===== config.mk =====
export PLATFORM = asap7
export DESIGN_NAME = jump_charge_ctrl
export DESIGN_NICKNAME = d
export VERILOG_FILES = /design/src/rtl/jump_charge_ctrl.sv
export SDC_FILE = /design/constraint.sdc
export NUM_CORES = 1
export LEC_CHECK = 0
export ABC_AREA = 1
export BUFFER_PORTS_ARGS = -buffer_cell BUFx2_ASAP7_75t_R
export CORE_ASPECT_RATIO = 1.4
export CORE_UTILIZATION = 35
export CORNER = WC
export DETAILED_ROUTE_END_ITERATION = 12
export GPL_ROUTABILITY_DRIVEN = 0
export PLACE_DENSITY = 0.63
export SETUP_SLACK_MARGIN = 2.0
export SLEW_MARGIN = 20
export SYNTH_ARGS = -nofsm -noshare
export SYNTH_HDL_FRONTEND = slang
export SYNTH_SLANG_ARGS = --single-unit

===== constraint.sdc =====
# times in ps, capacitances in fF
create_clock -name clk -period 920 [get_ports clk]
set_input_delay 276 -clock clk [delete_from_list [all_inputs] [get_ports clk]]
set_output_delay 276 -clock clk [all_outputs]
set_load 1 [all_outputs]

===== src/rtl/jump_charge_ctrl.sv =====
// Push-button front end for the game fsm: synchronise, debounce, convert hold
// time into a saturating jump distance, lock out during animation, and turn a press after death into a restart pulse.
module jump_charge_ctrl #(
    parameter int DEBOUNCE_CYCLES = 4,
    parameter int TICK_DIV        = 2,
    parameter int MIN_DIST        = 4,
    parameter int MAX_DIST        = 60,
    parameter int COOLDOWN_CYCLES = 40,
    parameter int RESTART_CYCLES  = 2
) (
    input  logic       clk,
    input  logic       rst_n,
    input  logic       btn,
    input  logic       dead,
    output logic [7:0] jump_dist,
    output logic       restart,
    output logic       charging,
    output logic       locked,
    output logic [7:0] last_dist
);

    localparam int DW = (DEBOUNCE_CYCLES > 1) ? $clog2(DEBOUNCE_CYCLES) : 1;
    localparam int TW = (TICK_DIV > 1) ? $clog2(TICK_DIV) : 1;
    localparam int CW = (COOLDOWN_CYCLES > 1) ? $clog2(COOLDOWN_CYCLES) : 1;
    localparam int RW = (RESTART_CYCLES > 1) ? $clog2(RESTART_CYCLES) : 1;

    typedef enum logic [2:0] {
        IDLE      = 3'd0,
        CHARGE    = 3'd1,
        COOLDOWN  = 3'd2,
        ARM       = 3'd3,
        DEAD_WAIT = 3'd4,
        RESTART   = 3'd5
    } state_t;

    state_t          state, state_nxt;
    logic            s_meta, s;
    logic            btn_db, btn_db_q;
    logic [DW-1:0]   dcnt;
    logic [TW-1:0]   tcnt, tcnt_nxt;
    logic [CW-1:0]   ccnt, ccnt_nxt;
    logic [RW-1:0]   rcnt, rcnt_nxt;
    logic [7:0]      jump_nxt, last_nxt;
    logic            rise, fall;

    // Input conditioning: two-flop synchroniser, then a level must hold for
    // DEBOUNCE_CYCLES consecutive samples before btn_db follows it.
    always_ff @(posedge clk or negedge rst_n) begin
        if (!rst_n) begin
            s_meta   <= 1'b0;
            s        <= 1'b0;
            btn_db   <= 1'b0;
            btn_db_q <= 1'b0;
            dcnt     <= '0;
        end else begin
            s_meta   <= btn;
            s        <= s_meta;
            btn_db_q <= btn_db;
            if (s == btn_db) begin
                dcnt <= '0;
            end else if (dcnt == DW'(DEBOUNCE_CYCLES - 1)) begin
                btn_db <= s;
                dcnt   <= '0;
            end else begin
                dcnt <= dcnt + 1'b1;
            end
        end
    end

    assign rise = btn_db & ~btn_db_q;
    assign fall = ~btn_db & btn_db_q;

    always_ff @(posedge clk or negedge rst_n) begin
        if (!rst_n) begin
            state     <= IDLE;
            jump_dist <= '0;
            last_dist <= '0;
            tcnt      <= '0;
            ccnt      <= '0;
            rcnt      <= '0;
        end else begin
            state     <= state_nxt;
            jump_dist <= jump_nxt;
            last_dist <= last_nxt;
            tcnt      <= tcnt_nxt;
            ccnt      <= ccnt_nxt;
            rcnt      <= rcnt_nxt;
        end
    end

    // Death takes precedence over every button event in the playable states.
    always_comb begin
        state_nxt = state;
        case (state)
            IDLE: begin
                if (dead)      state_nxt = DEAD_WAIT;
                else if (rise) state_nxt = CHARGE;
            end
            CHARGE: begin
                if (dead)      state_nxt = DEAD_WAIT;
                else if (fall) state_nxt = COOLDOWN;
            end
            COOLDOWN: begin
                if (dead)            state_nxt = DEAD_WAIT;
                else if (ccnt == '0) state_nxt = btn_db ? ARM : IDLE;
            end
            ARM: begin
                if (!btn_db) state_nxt = IDLE;
            end
            DEAD_WAIT: begin
                if (rise) state_nxt = RESTART;
            end
            RESTART: begin
                if (rcnt == '0) state_nxt = ARM;
            end
            default: state_nxt = IDLE;
        endcase
    end

    always_comb begin
        jump_nxt = '0;
        last_nxt = last_dist;
        tcnt_nxt = tcnt;
        ccnt_nxt = ccnt;
        rcnt_nxt = rcnt;
        case (state)
            IDLE: begin
                if (!dead && rise) begin
                    jump_nxt = 8'(MIN_DIST);
                    tcnt_nxt = '0;
                end
            end
            CHARGE: begin
                if (!dead && fall) begin
                    last_nxt = jump_dist;
                    ccnt_nxt = CW'(COOLDOWN_CYCLES - 1);
                end else if (!dead) begin
                    jump_nxt = jump_dist;
                    if (tcnt == TW'(TICK_DIV - 1)) begin
                        tcnt_nxt = '0;
                        if (jump_dist != 8'(MAX_DIST)) jump_nxt = jump_dist + 8'd1;
                    end else begin
                        tcnt_nxt = tcnt + 1'b1;
                    end
                end
            end
            COOLDOWN: begin
                if (ccnt != '0) ccnt_nxt = ccnt - 1'b1;
            end
            DEAD_WAIT: begin
                if (rise) rcnt_nxt = RW'(RESTART_CYCLES - 1);
            end
            RESTART: begin
                if (rcnt != '0) rcnt_nxt = rcnt - 1'b1;
            end
            default: ;
        endcase
    end

    // Status flags decode the registered state, so they line up with jump_dist.
    always_comb begin
        charging = (state == CHARGE);
        restart  = (state == RESTART);
        locked   = (state == COOLDOWN) || (state == DEAD_WAIT) ||
                   (state == RESTART)  || (state == ARM);
    end

endmodule


==> impl_metrics.csv, run 1 <==
group,metric,value,unit
grt,first_global_vias,1842,
timing,worst_pin_slew,228,ps
setup_path,critPathKind,"flip-flop to primary output",
pwr,ir_worst_vdd,1.12,mV
pwr,total_power,0.141,mW
timing,fin_crit,660,ps
synthesis,synth_area,29.9,um2
placed_design,io_buffers,22,
pwr,power_density,3990,mW/mm2
synthesis,yosysTopAreaCell,"DFFASRHQNx1",
clock_network,cts_inserted_buffers,5,
finish,drive_gt1_frac,0.252,
synthesis,synth_most_common_cell,"INVx1",
grt,grt_max_degree,34,
clock_network,post-cts-setup-buffers,0,
timing,tns,0,ps
die,die_w,9.81,um
drt,route.m3.wl,253,um
setup_path,worstPathRequired,644,ps
drt,drt-wirelength-per-cell,1.42,um
timing,drv_slew,0,
finish,nFillCells,453,
synthesis,async_flop_share,1.00,
finish,diodes,0,
grt,grt_usage,0.0510,
clock_network,cts_sinks,33,
clock_network,cts_tree,"done",
drt,ant_nets,0,
drt,dr.pass1.iters,3,
finish,syn_to_final_growth,18.1,%
drt,wl,490,um
drt,vias,1823,
timing,fmax,1520,MHz
synthesis,ys_dominant_reg_cell,"DFFASRHQNx1",
setup_path,crit_path_start_kind,"flip-flop",
placed_design,pre_cts_slack,315,ps
synthesis,yosys-top-cells-area,"DFFASRHQNx1, OAI21x1, NAND2x1",
timing,setup_ws,260,ps
setup_path,rrSetupSlack,411,ps
synthesis,yosysSeqAreaShare,0.419,
synthesis,avgSynthCellArea,0.142,um2
drt,m2_length,192,um
run_status,status,"finished, final reports clean",
setup_path,crit_arrival,384,ps
setup_path,endpoint_kind,"primary output",
clock_network,cts_hold_buf,0,
die,rows,40,
clock_network,cts.repair.resized,0,
clock_network,clk_path_buf_depth,2,
grt,grt_pass1_wl,836,um
pwr,p_leak,334,nW
drt,detail_route.drc_violations,0,
die,core,84.0,um2
synthesis,synth_cell_types,36,
drt,vias_per_cell,5.27,
run,drv_cap,0,
hold_path,min_path_type,"flip-flop to flip-flop",
timing,slew_headroom,0.287,
timing,finalCritPeriodShare,0.717,
die,die-area,127,um2
drt,drt_iter0_drc,24,
clock_network,path_clk_slew,32,ps
synthesis,yosys.area.top_type_share,0.419,
timing,rsz0062_at_grt,"no",
placed_design,dpl.hpwl,385,um
setup_path,critical_path_peak_fanout,8,
synthesis,syn_inst,210,
synthesis,ys_warn_count,1,
die,pin_count,23,
timing,fin_skew,5.66,ps
grt,grt-ovfl-total,0,
clock_network,clock_latency,80,ps
timing,setup_violations,0,
synthesis,synth_common_cells,"INVx1, DFFASRHQNx1, OAI21x1",
drt,dr_wl_m4,32,um
timing,finalHoldViolCount,0,
clock_network,h-tree-depth,2,
clock_network,cts-root-buf,"BUFx4",
die,start_util,0.356,
finish,final_nets,269,
die,die_h,12.9,um
synthesis,ys_ff_latch,33,
## per-stage QoR
stage / instance area, um2 / hold slack [ps] / util / instances
2_1_floorplan: 31.3 / 67.2 / - / 242
6_report: 35.3 / 67.7 / 0.420 / 346
3_3_place_gp: 34.2 / 68.5 / 0.408 / 338
5_1_grt: 35.3 / 73.1 / 0.420 / 346
4_1_cts: 35.3 / 66.6 / 0.420 / 346
3_5_place_dp: 34.2 / 68.6 / 0.408 / 338
## kinds of logic (layout without fill, tap and decap cells)
family,count (synthesis),count (layout),share of synthesized area
other,1,33,0.00146
AND/OR/NAND/NOR,74,74,0.267
flip-flops,33,33,0.419
AO/OA/AOI/OAI,49,49,0.188
XOR/XNOR,4,4,0.0215
buffers and inverters,49,73,0.104
## layer usage
metal,GRT usage,share of wire
M2,0.103,0.39
M5,0.0144,0.022
M3,0.111,0.52
M4,0.0190,0.065
M6,0,0
M7,0,0
## power by group
group / switching [mW] / total [mW] / internal (mW)
sequential: 0.0112 / 0.0528 / 0.0415
clock: 0.0118 / 0.0270 / 0.0152
combinational: 0.0352 / 0.0610 / 0.0256
total: 0.0581 / 0.141 / 0.0823
## area by class of cell
cell class / count / area, um2 / area share
Tap cell: 80 / 2.33 / 0.0662
Inverter: 42 / 2.07 / 0.0587
Multi-Input combinational cell: 127 / 14.2 / 0.403
Sequential cell: 33 / 12.5 / 0.355
Clock buffer: 7 / 0.919 / 0.0261
Clock inverter: 1 / 0.0875 / 0.00248
Timing Repair Buffer: 23 / 1.68 / 0.0476
Tie cell: 33 / 1.44 / 0.0409
## cell usage in the layout (no fill, tap or decap), types with 2 or more instances in the layout
cell type and count:
NAND3x1 5, BUFx2 23, BUFx10 2, AO21x1 9
NOR2x2 3, NOR2x1 20, NAND2x1 20, AND2x2 5
BUFx4 5, NAND3x2 2, NOR3x1 2, DFFASRHQNx1 33
AO32x1 2, INVx2 5, AND4x1 2, INVx1 34
AND3x1 6, OR2x2 2, NAND2x2 3, OA21x2 5
OAI21x1 21, INVx3 2, XOR2x2 4, OR3x1 3
AOI21x1 6, TIEHIx1 33
## final timing paths
check	start	to	cells after the start
hold / removal	s_meta	s	1
max in group asynchronous	rst_n	dcnt[1]	1
setup reg to reg	btn_db	ccnt[2]	7
hold reg to reg	s_meta	s	1
setup / recovery	state[1]	charging	3
min in group asynchronous	rst_n	state[2]	1
## flip-flops by register name (all words and copies together), names as in the netlist
register and count:
btn_db 1, rcnt 1, s_meta 1, btn_db_q 1
tcnt 1, jump_dist 8, state 3, dcnt 2
ccnt 6, last_dist 8, s 1
## critical path, stage by stage, from the launching register on
cell	delay, ps
DFFASRHQNx1	155
NAND3x2	79
INVx2	33
BUFx2	37
Note: power is estimated with default switching activity, not from simulation.
==> run 2: changes to the inputs <==
ABC_AREA = 0   (was 1)
clock period = 608 ps   (was 920 ps; I/O delays follow)
==> run 2 against run 1 <==
  * Flip-flop and latch count unchanged
  * Clock power rose by 11%
  * Via count shrank 3.3%
  * Critical endpoint is now restart
  * Sequential power is 66% higher
  * Wire length shrank 8.0%
  * Critical path depth unchanged
  * Highest routed layer unchanged
  * Non-clock buffer count up 1
  * Cell count down 10%
==> impl_metrics.csv, run 2 <==
group,metric,value,unit
synthesis,avgSynthCellArea,0.141,um2
placed_design,io_buffers,22,
pwr,p_leak,283,nW
setup_path,critPathKind,"flip-flop to primary output",
clock_network,cts_inserted_buffers,5,
synthesis,synth-compound-area-share,0.171,
synthesis,ys_warn_count,1,
die,die_h,12.1,um
grt,first_global_vias,1623,
finish,diodes,0,
pwr,ir_worst_vdd,1.42,mV
pwr,power.internal,0.129,mW
clock_network,cts_sinks,33,
die,rows,37,
setup_path,crit_path_start_kind,"flip-flop",
timing,finalCritPeriodShare,0.915,
clock_network,h-tree-depth,2,
drt,vias_per_cell,5.69,
pwr,power.net_switching,0.0817,mW
grt,grt_max_degree,34,
clock_network,cts.repair.resized,0,
pwr,netSwitchingFraction,0.387,
setup_path,rr_worst_depth,5,
finish,most-common-layout-cells,"DFFASRHQNx1, TIEHIx1, INVx1",
synthesis,synth_most_common_cell,"DFFASRHQNx1",
timing,fin_skew,8.99,ps
synthesis,yosys-top-cells-area,"DFFASRHQNx1, OR3x1, OA21x2",
drt,m2_length,163,um
drt,wl,451,um
synthesis,synth_common_cells,"DFFASRHQNx1, INVx1, OR3x1",
synthesis,synth_cell_types,33,
setup_path,critical_path_peak_fanout,10,
synthesis,async_flop_share,1.00,
synthesis,synth_fa_ha_area_frac,0,
die,core,71.7,um2
synthesis,yosysTopAreaCell,"DFFASRHQNx1",
pwr,seqPwrFrac,0.416,
grt,grt_pass1_wl,761,um
hold_path,holdPathStages,1,
synthesis,synth_simple_gate_area_frac,0.220,
clock_network,cts_hold_buf,0,
die,die-area,112,um2
drt,route.m3.wl,243,um
setup_path,crit_arrival,374,ps
finish,nFillCells,390,
timing,tns,0,ps
run_status,status,"finished, final reports clean",
synthesis,synth_comb_area_leader,"simple AND/OR/NAND/NOR gates",
drt,vias,1763,
synthesis,yosysSeqAreaShare,0.486,
setup_path,endpoint_kind,"primary output",
synthesis,ys_dominant_reg_cell,"DFFASRHQNx1",
synthesis,syn_inst,182,
clock_network,post-cts-setup-buffers,0,
finish,reg_top3,"jump_dist (8), last_dist (8), ccnt (6)",
timing,worst_pin_slew,220,ps
timing,fmax,1800,MHz
timing,slew_headroom,0.312,
hold_path,min_to,"s",
die,start_util,0.359,
synthesis,yosys.area_share.xor_xnor,0.0317,
grt,grt_usage,0.0518,
setup_path,worstReg2RegEnd,"last_dist[5]",
setup_path,worstPathRequired,426,ps
synthesis,yosys.area.top_type_share,0.486,
timing,hold_slack,66.8,ps
setup_path,rrSetupSlack,126,ps
clock_network,cts-root-buf,"BUFx2",
timing,setup_violations,0,
drt,drt_iter0_drc,55,
pwr,p_clk_frac,0.142,
die,pin_count,23,
hold_path,min_path_type,"flip-flop to flip-flop",
timing,drv_slew,0,
placed_design,dpl.hpwl,337,um
clock_network,clk_path_buf_depth,2,
finish,regArea,12.5,um2
timing,fin_crit,556,ps
timing,finalHoldViolCount,0,
finish,drive_gt1_frac,0.275,
synthesis,synth_area,25.7,um2
pwr,combPwrFrac,0.443,
die,die_w,9.25,um
synthesis,ys_ff_latch,33,
drt,dr_wl_m4,31,um
grt,grt-ovfl-total,0,
timing,rsz0062_at_grt,"no",
hold_path,min_from,"s_meta",
drt,ant_nets,0,
clock_network,path_clk_slew,52,ps
drt,dr.pass1.iters,3,
finish,syn_to_final_growth,19.9,%
setup_path,worstReg2RegStart,"state[1]",
clock_network,cts_tree,"done",
finish,final_nets,239,
finish,multi_input_area,10.9,um2
drt,drt-wirelength-per-cell,1.45,um
clock_network,clock_latency,78,ps
drt,detail_route.drc_violations,0,
pwr,total_power,0.211,mW
pwr,power_density,6840,mW/mm2
run,drv_cap,0,
[run 2: kinds of logic after synthesis]
logic type	after synthesis
flip-flops	33
XOR/XNOR	5
buffers and inverters	42
AO/OA/AOI/OAI	39
AND/OR/NAND/NOR	62
other	1
[run 2: worst max path at each step]
stage	startpoint	to	slack, ps	depth (start not counted)
2_1_floorplan	dead	ccnt[3]	176	5
3_3_place_gp	dead	last_dist[4]	116	5
3_5_place_dp	dead	last_dist[4]	112	5
4_1_cts	state[2]	restart	50	3
5_1_grt	state[2]	restart	35	3
6_report	state[2]	restart	52	3
[run 2: worst max-delay path, cell delays in order (launching register included)]
cell         delay, ps
DFFASRHQNx1        151
INVx2               52
AND3x1              57
BUFx2               35
[run 2: layer usage]
layer,track usage,part of all wire
M2,0.109,0.36
M3,0.107,0.54
M4,0.0191,0.069
M5,0.0189,0.029
M6,0,0
M7,0,0
[run 2: through the flow]
step           cell area (um2)  cells  utilization  setup WS (ps)
2_1_floorplan             27.1    214            -            176
3_3_place_gp              30.2    302        0.421            116
3_5_place_dp              30.2    302        0.421            112
4_1_cts                   30.9    310        0.430           50.0
5_1_grt                   30.9    310        0.430           34.8
6_report                  30.9    310        0.430           51.7
[run 2: layout make-up]
cell class / count / area share
multi-input combinational: 106 / 0.353
tie: 33 / 0.0467
clock inverter: 2 / 0.00519
sequential: 33 / 0.405
inverter: 32 / 0.0463
tap: 74 / 0.0699
clock buffer: 6 / 0.0175
timing repair buffer: 24 / 0.0567
[run 2: power groups by stage]
stage	clock, mW	combinational, mW	sequential, mW
2_1_floorplan	0	0.0884	0.0795
3_3_place_gp	0	0.0932	0.0894
3_5_place_dp	0	0.0939	0.0893
4_1_cts	0.0305	0.0942	0.0879
5_1_grt	0.0319	0.0993	0.0896
6_report	0.0299	0.0935	0.0877
==> run 3: changes to the inputs <==
ABC_AREA = 1   (was 0)
CAP_MARGIN = 10   (was default)
CORE_UTILIZATION = 54   (was 35)
PLACE_DENSITY = 0.85   (was 0.63)
==> run 3 against run 2 <==
  * Critical path type unchanged
  * Largest power group unchanged
  * Register-to-register slack improved by 16 ps
  * Clock skew decreased by 1.3 ps
  * Non-clock buffer count decreased by 1
  * Utilization increased by 21 points
  * Wire length decreased by 0.22%
  * Sequential power decreased by 9.7%
  * Sequential share of layout area decreased by 4.4 points
  * Clock power increased by 18%
  * Global-route usage increased by 1.7 points
  * Critical endpoint is now charging
  * Highest routed layer unchanged
  * Hold slack improved by 0.58 ps
==> impl_metrics.csv, run 3 (synthesis results as in run 1) <==
group,metric,value,unit
clock_network,cts_hold_buf,0,
pwr,p_leak,330,nW
drt,wl,450,um
timing,drv_slew,0,
pwr,combPwrFrac,0.447,
drt,drt_iter0_drc,31,
finish,drive_gt1_frac,0.252,
setup_path,crit_family,"flip-flops",
drt,ant_nets,0,
grt,grt_usage,0.0692,
setup_path,worstReg2RegStart,"btn_db",
grt,grt-ovfl-total,0,
grt,grt_max_degree,34,
timing,fin_skew,7.69,ps
die,start_util,0.557,
clock_network,path_clk_slew,46,ps
die,pin_count,23,
die,die-area,89.5,um2
setup_path,cpPeakStageDelay,158,ps
clock_network,cts.repair.resized,0,
die,rows,32,
hold_path,holdPathStages,1,
setup_path,crit_arrival,379,ps
finish,final_nets,269,
timing,worst_pin_slew,219,ps
drt,dr.pass1.iters,3,
setup_path,rrSetupSlack,141,ps
pwr,power_density,5980,mW/mm2
run_status,status,"finished, final reports clean",
timing,fmax,1780,MHz
die,die_h,10.8,um
setup_path,worstPathRequired,426,ps
setup_path,cp.buffers_inverters,2,
finish,most-common-layout-cells,"INVx1, DFFASRHQNx1, TIEHIx1",
setup_path,cp.depth,3,
clock_network,post-cts-setup-buffers,0,
hold_path,min_path_type,"flip-flop to flip-flop",
timing,fin_crit,562,ps
setup_path,critPathKind,"flip-flop to primary output",
finish,fin_util,0.645,
drt,detail_route.drc_violations,0,
setup_path,startpoint,"state[1]",
finish,syn_to_final_growth,16.0,%
pwr,power.net_switching,0.0868,mW
run,drv_cap,0,
hold_path,min_from,"s_meta",
clock_network,clock_latency,77,ps
clock_network,cts_tree,"done",
setup_path,cp_cell_sequence,"NAND3x2, INVx2, BUFx2",
setup_path,critical_path_peak_fanout,8,
finish,reg_top3,"jump_dist (8), last_dist (8), ccnt (6)",
timing,setup_violations,0,
setup_path,rr_worst_depth,7,
setup_path,cp_slowest_cell,"DFFASRHQNx1",
grt,first_global_vias,1757,
timing,finalCritPeriodShare,0.924,
pwr,p_clk_frac,0.171,
clock_network,cts_inserted_buffers,5,
pwr,netSwitchingFraction,0.419,
die,core,53.7,um2
pwr,ir_worst_vdd,1.30,mV
grt,grt_pass1_wl,772,um
pwr,total_power,0.207,mW
placed_design,io_buffers,22,
timing,slew_headroom,0.317,
timing,rsz0062_at_grt,"no",
drt,vias,1873,
pwr,seqPwrFrac,0.383,
timing,tns,0,ps
drt,vias_per_cell,5.68,
finish,diodes,0,
clock_network,cts-root-buf,"BUFx2",
timing,finalHoldViolCount,0,
timing,setup_ws,46.3,ps
pwr,power.internal,0.120,mW
placed_design,pre_cts_slack,137,ps
clock_network,h-tree-depth,2,
setup_path,endpoint_kind,"primary output",
setup_path,crit_end,"charging",
finish,nFillCells,300,
finish,final_common_cell,"INVx1",
drt,drt-wirelength-per-cell,1.36,um
setup_path,worstReg2RegEnd,"last_dist[1]",
placed_design,dpl.hpwl,357,um
setup_path,crit_path_start_kind,"flip-flop",
clock_network,cts_sinks,33,
clock_network,clk_path_buf_depth,2,
die,die_w,8.28,um
[run 3: worst min path at each step]
stage          endpoint  slack (ps)
3_3_place_gp          s          68
4_1_cts               s          68
6_report              s          67
3_5_place_dp          s          69
5_1_grt               s          71
2_1_floorplan         s          67
[run 3: layout make-up]
class | count | area (um2) | share of cell area
sequential | 33 | 12.5 | 0.361
multi-input combinational | 127 | 14.2 | 0.411
tie | 33 | 1.44 | 0.0417
clock buffer | 8 | 0.846 | 0.0244
inverter | 42 | 2.07 | 0.0598
tap | 64 | 1.87 | 0.0539
timing repair buffer | 23 | 1.68 | 0.0484
[run 3: metrics by stage]
stage          hold WS (ps)  cells  instance area (um2)
5_1_grt                71.0    330                 34.6
2_1_floorplan          67.2    242                 31.3
4_1_cts                68.0    330                 34.6
3_3_place_gp           67.6    322                 33.8
3_5_place_dp           69.1    322                 33.8
6_report               67.4    330                 34.6
[run 3: per-layer routing]
layer	GRT usage	vias up	routed length, um
M1	-	735	-
M2	0.139	1025	155
M3	0.150	93	243
M4	0.0216	20	34
M5	0.0260	0	17
M6	0	0	0
M7	0	-	0
[run 3: power groups by stage]
stage	Sequential, mW	Combinational [mW]	Clock [mW]
after detailed placement	0.0807	0.0933	0
after global routing	0.0805	0.0984	0.0369
after floorplan	0.0739	0.0874	0
after global placement	0.0805	0.0919	0
after CTS	0.0793	0.0935	0.0357
final	0.0792	0.0925	0.0353
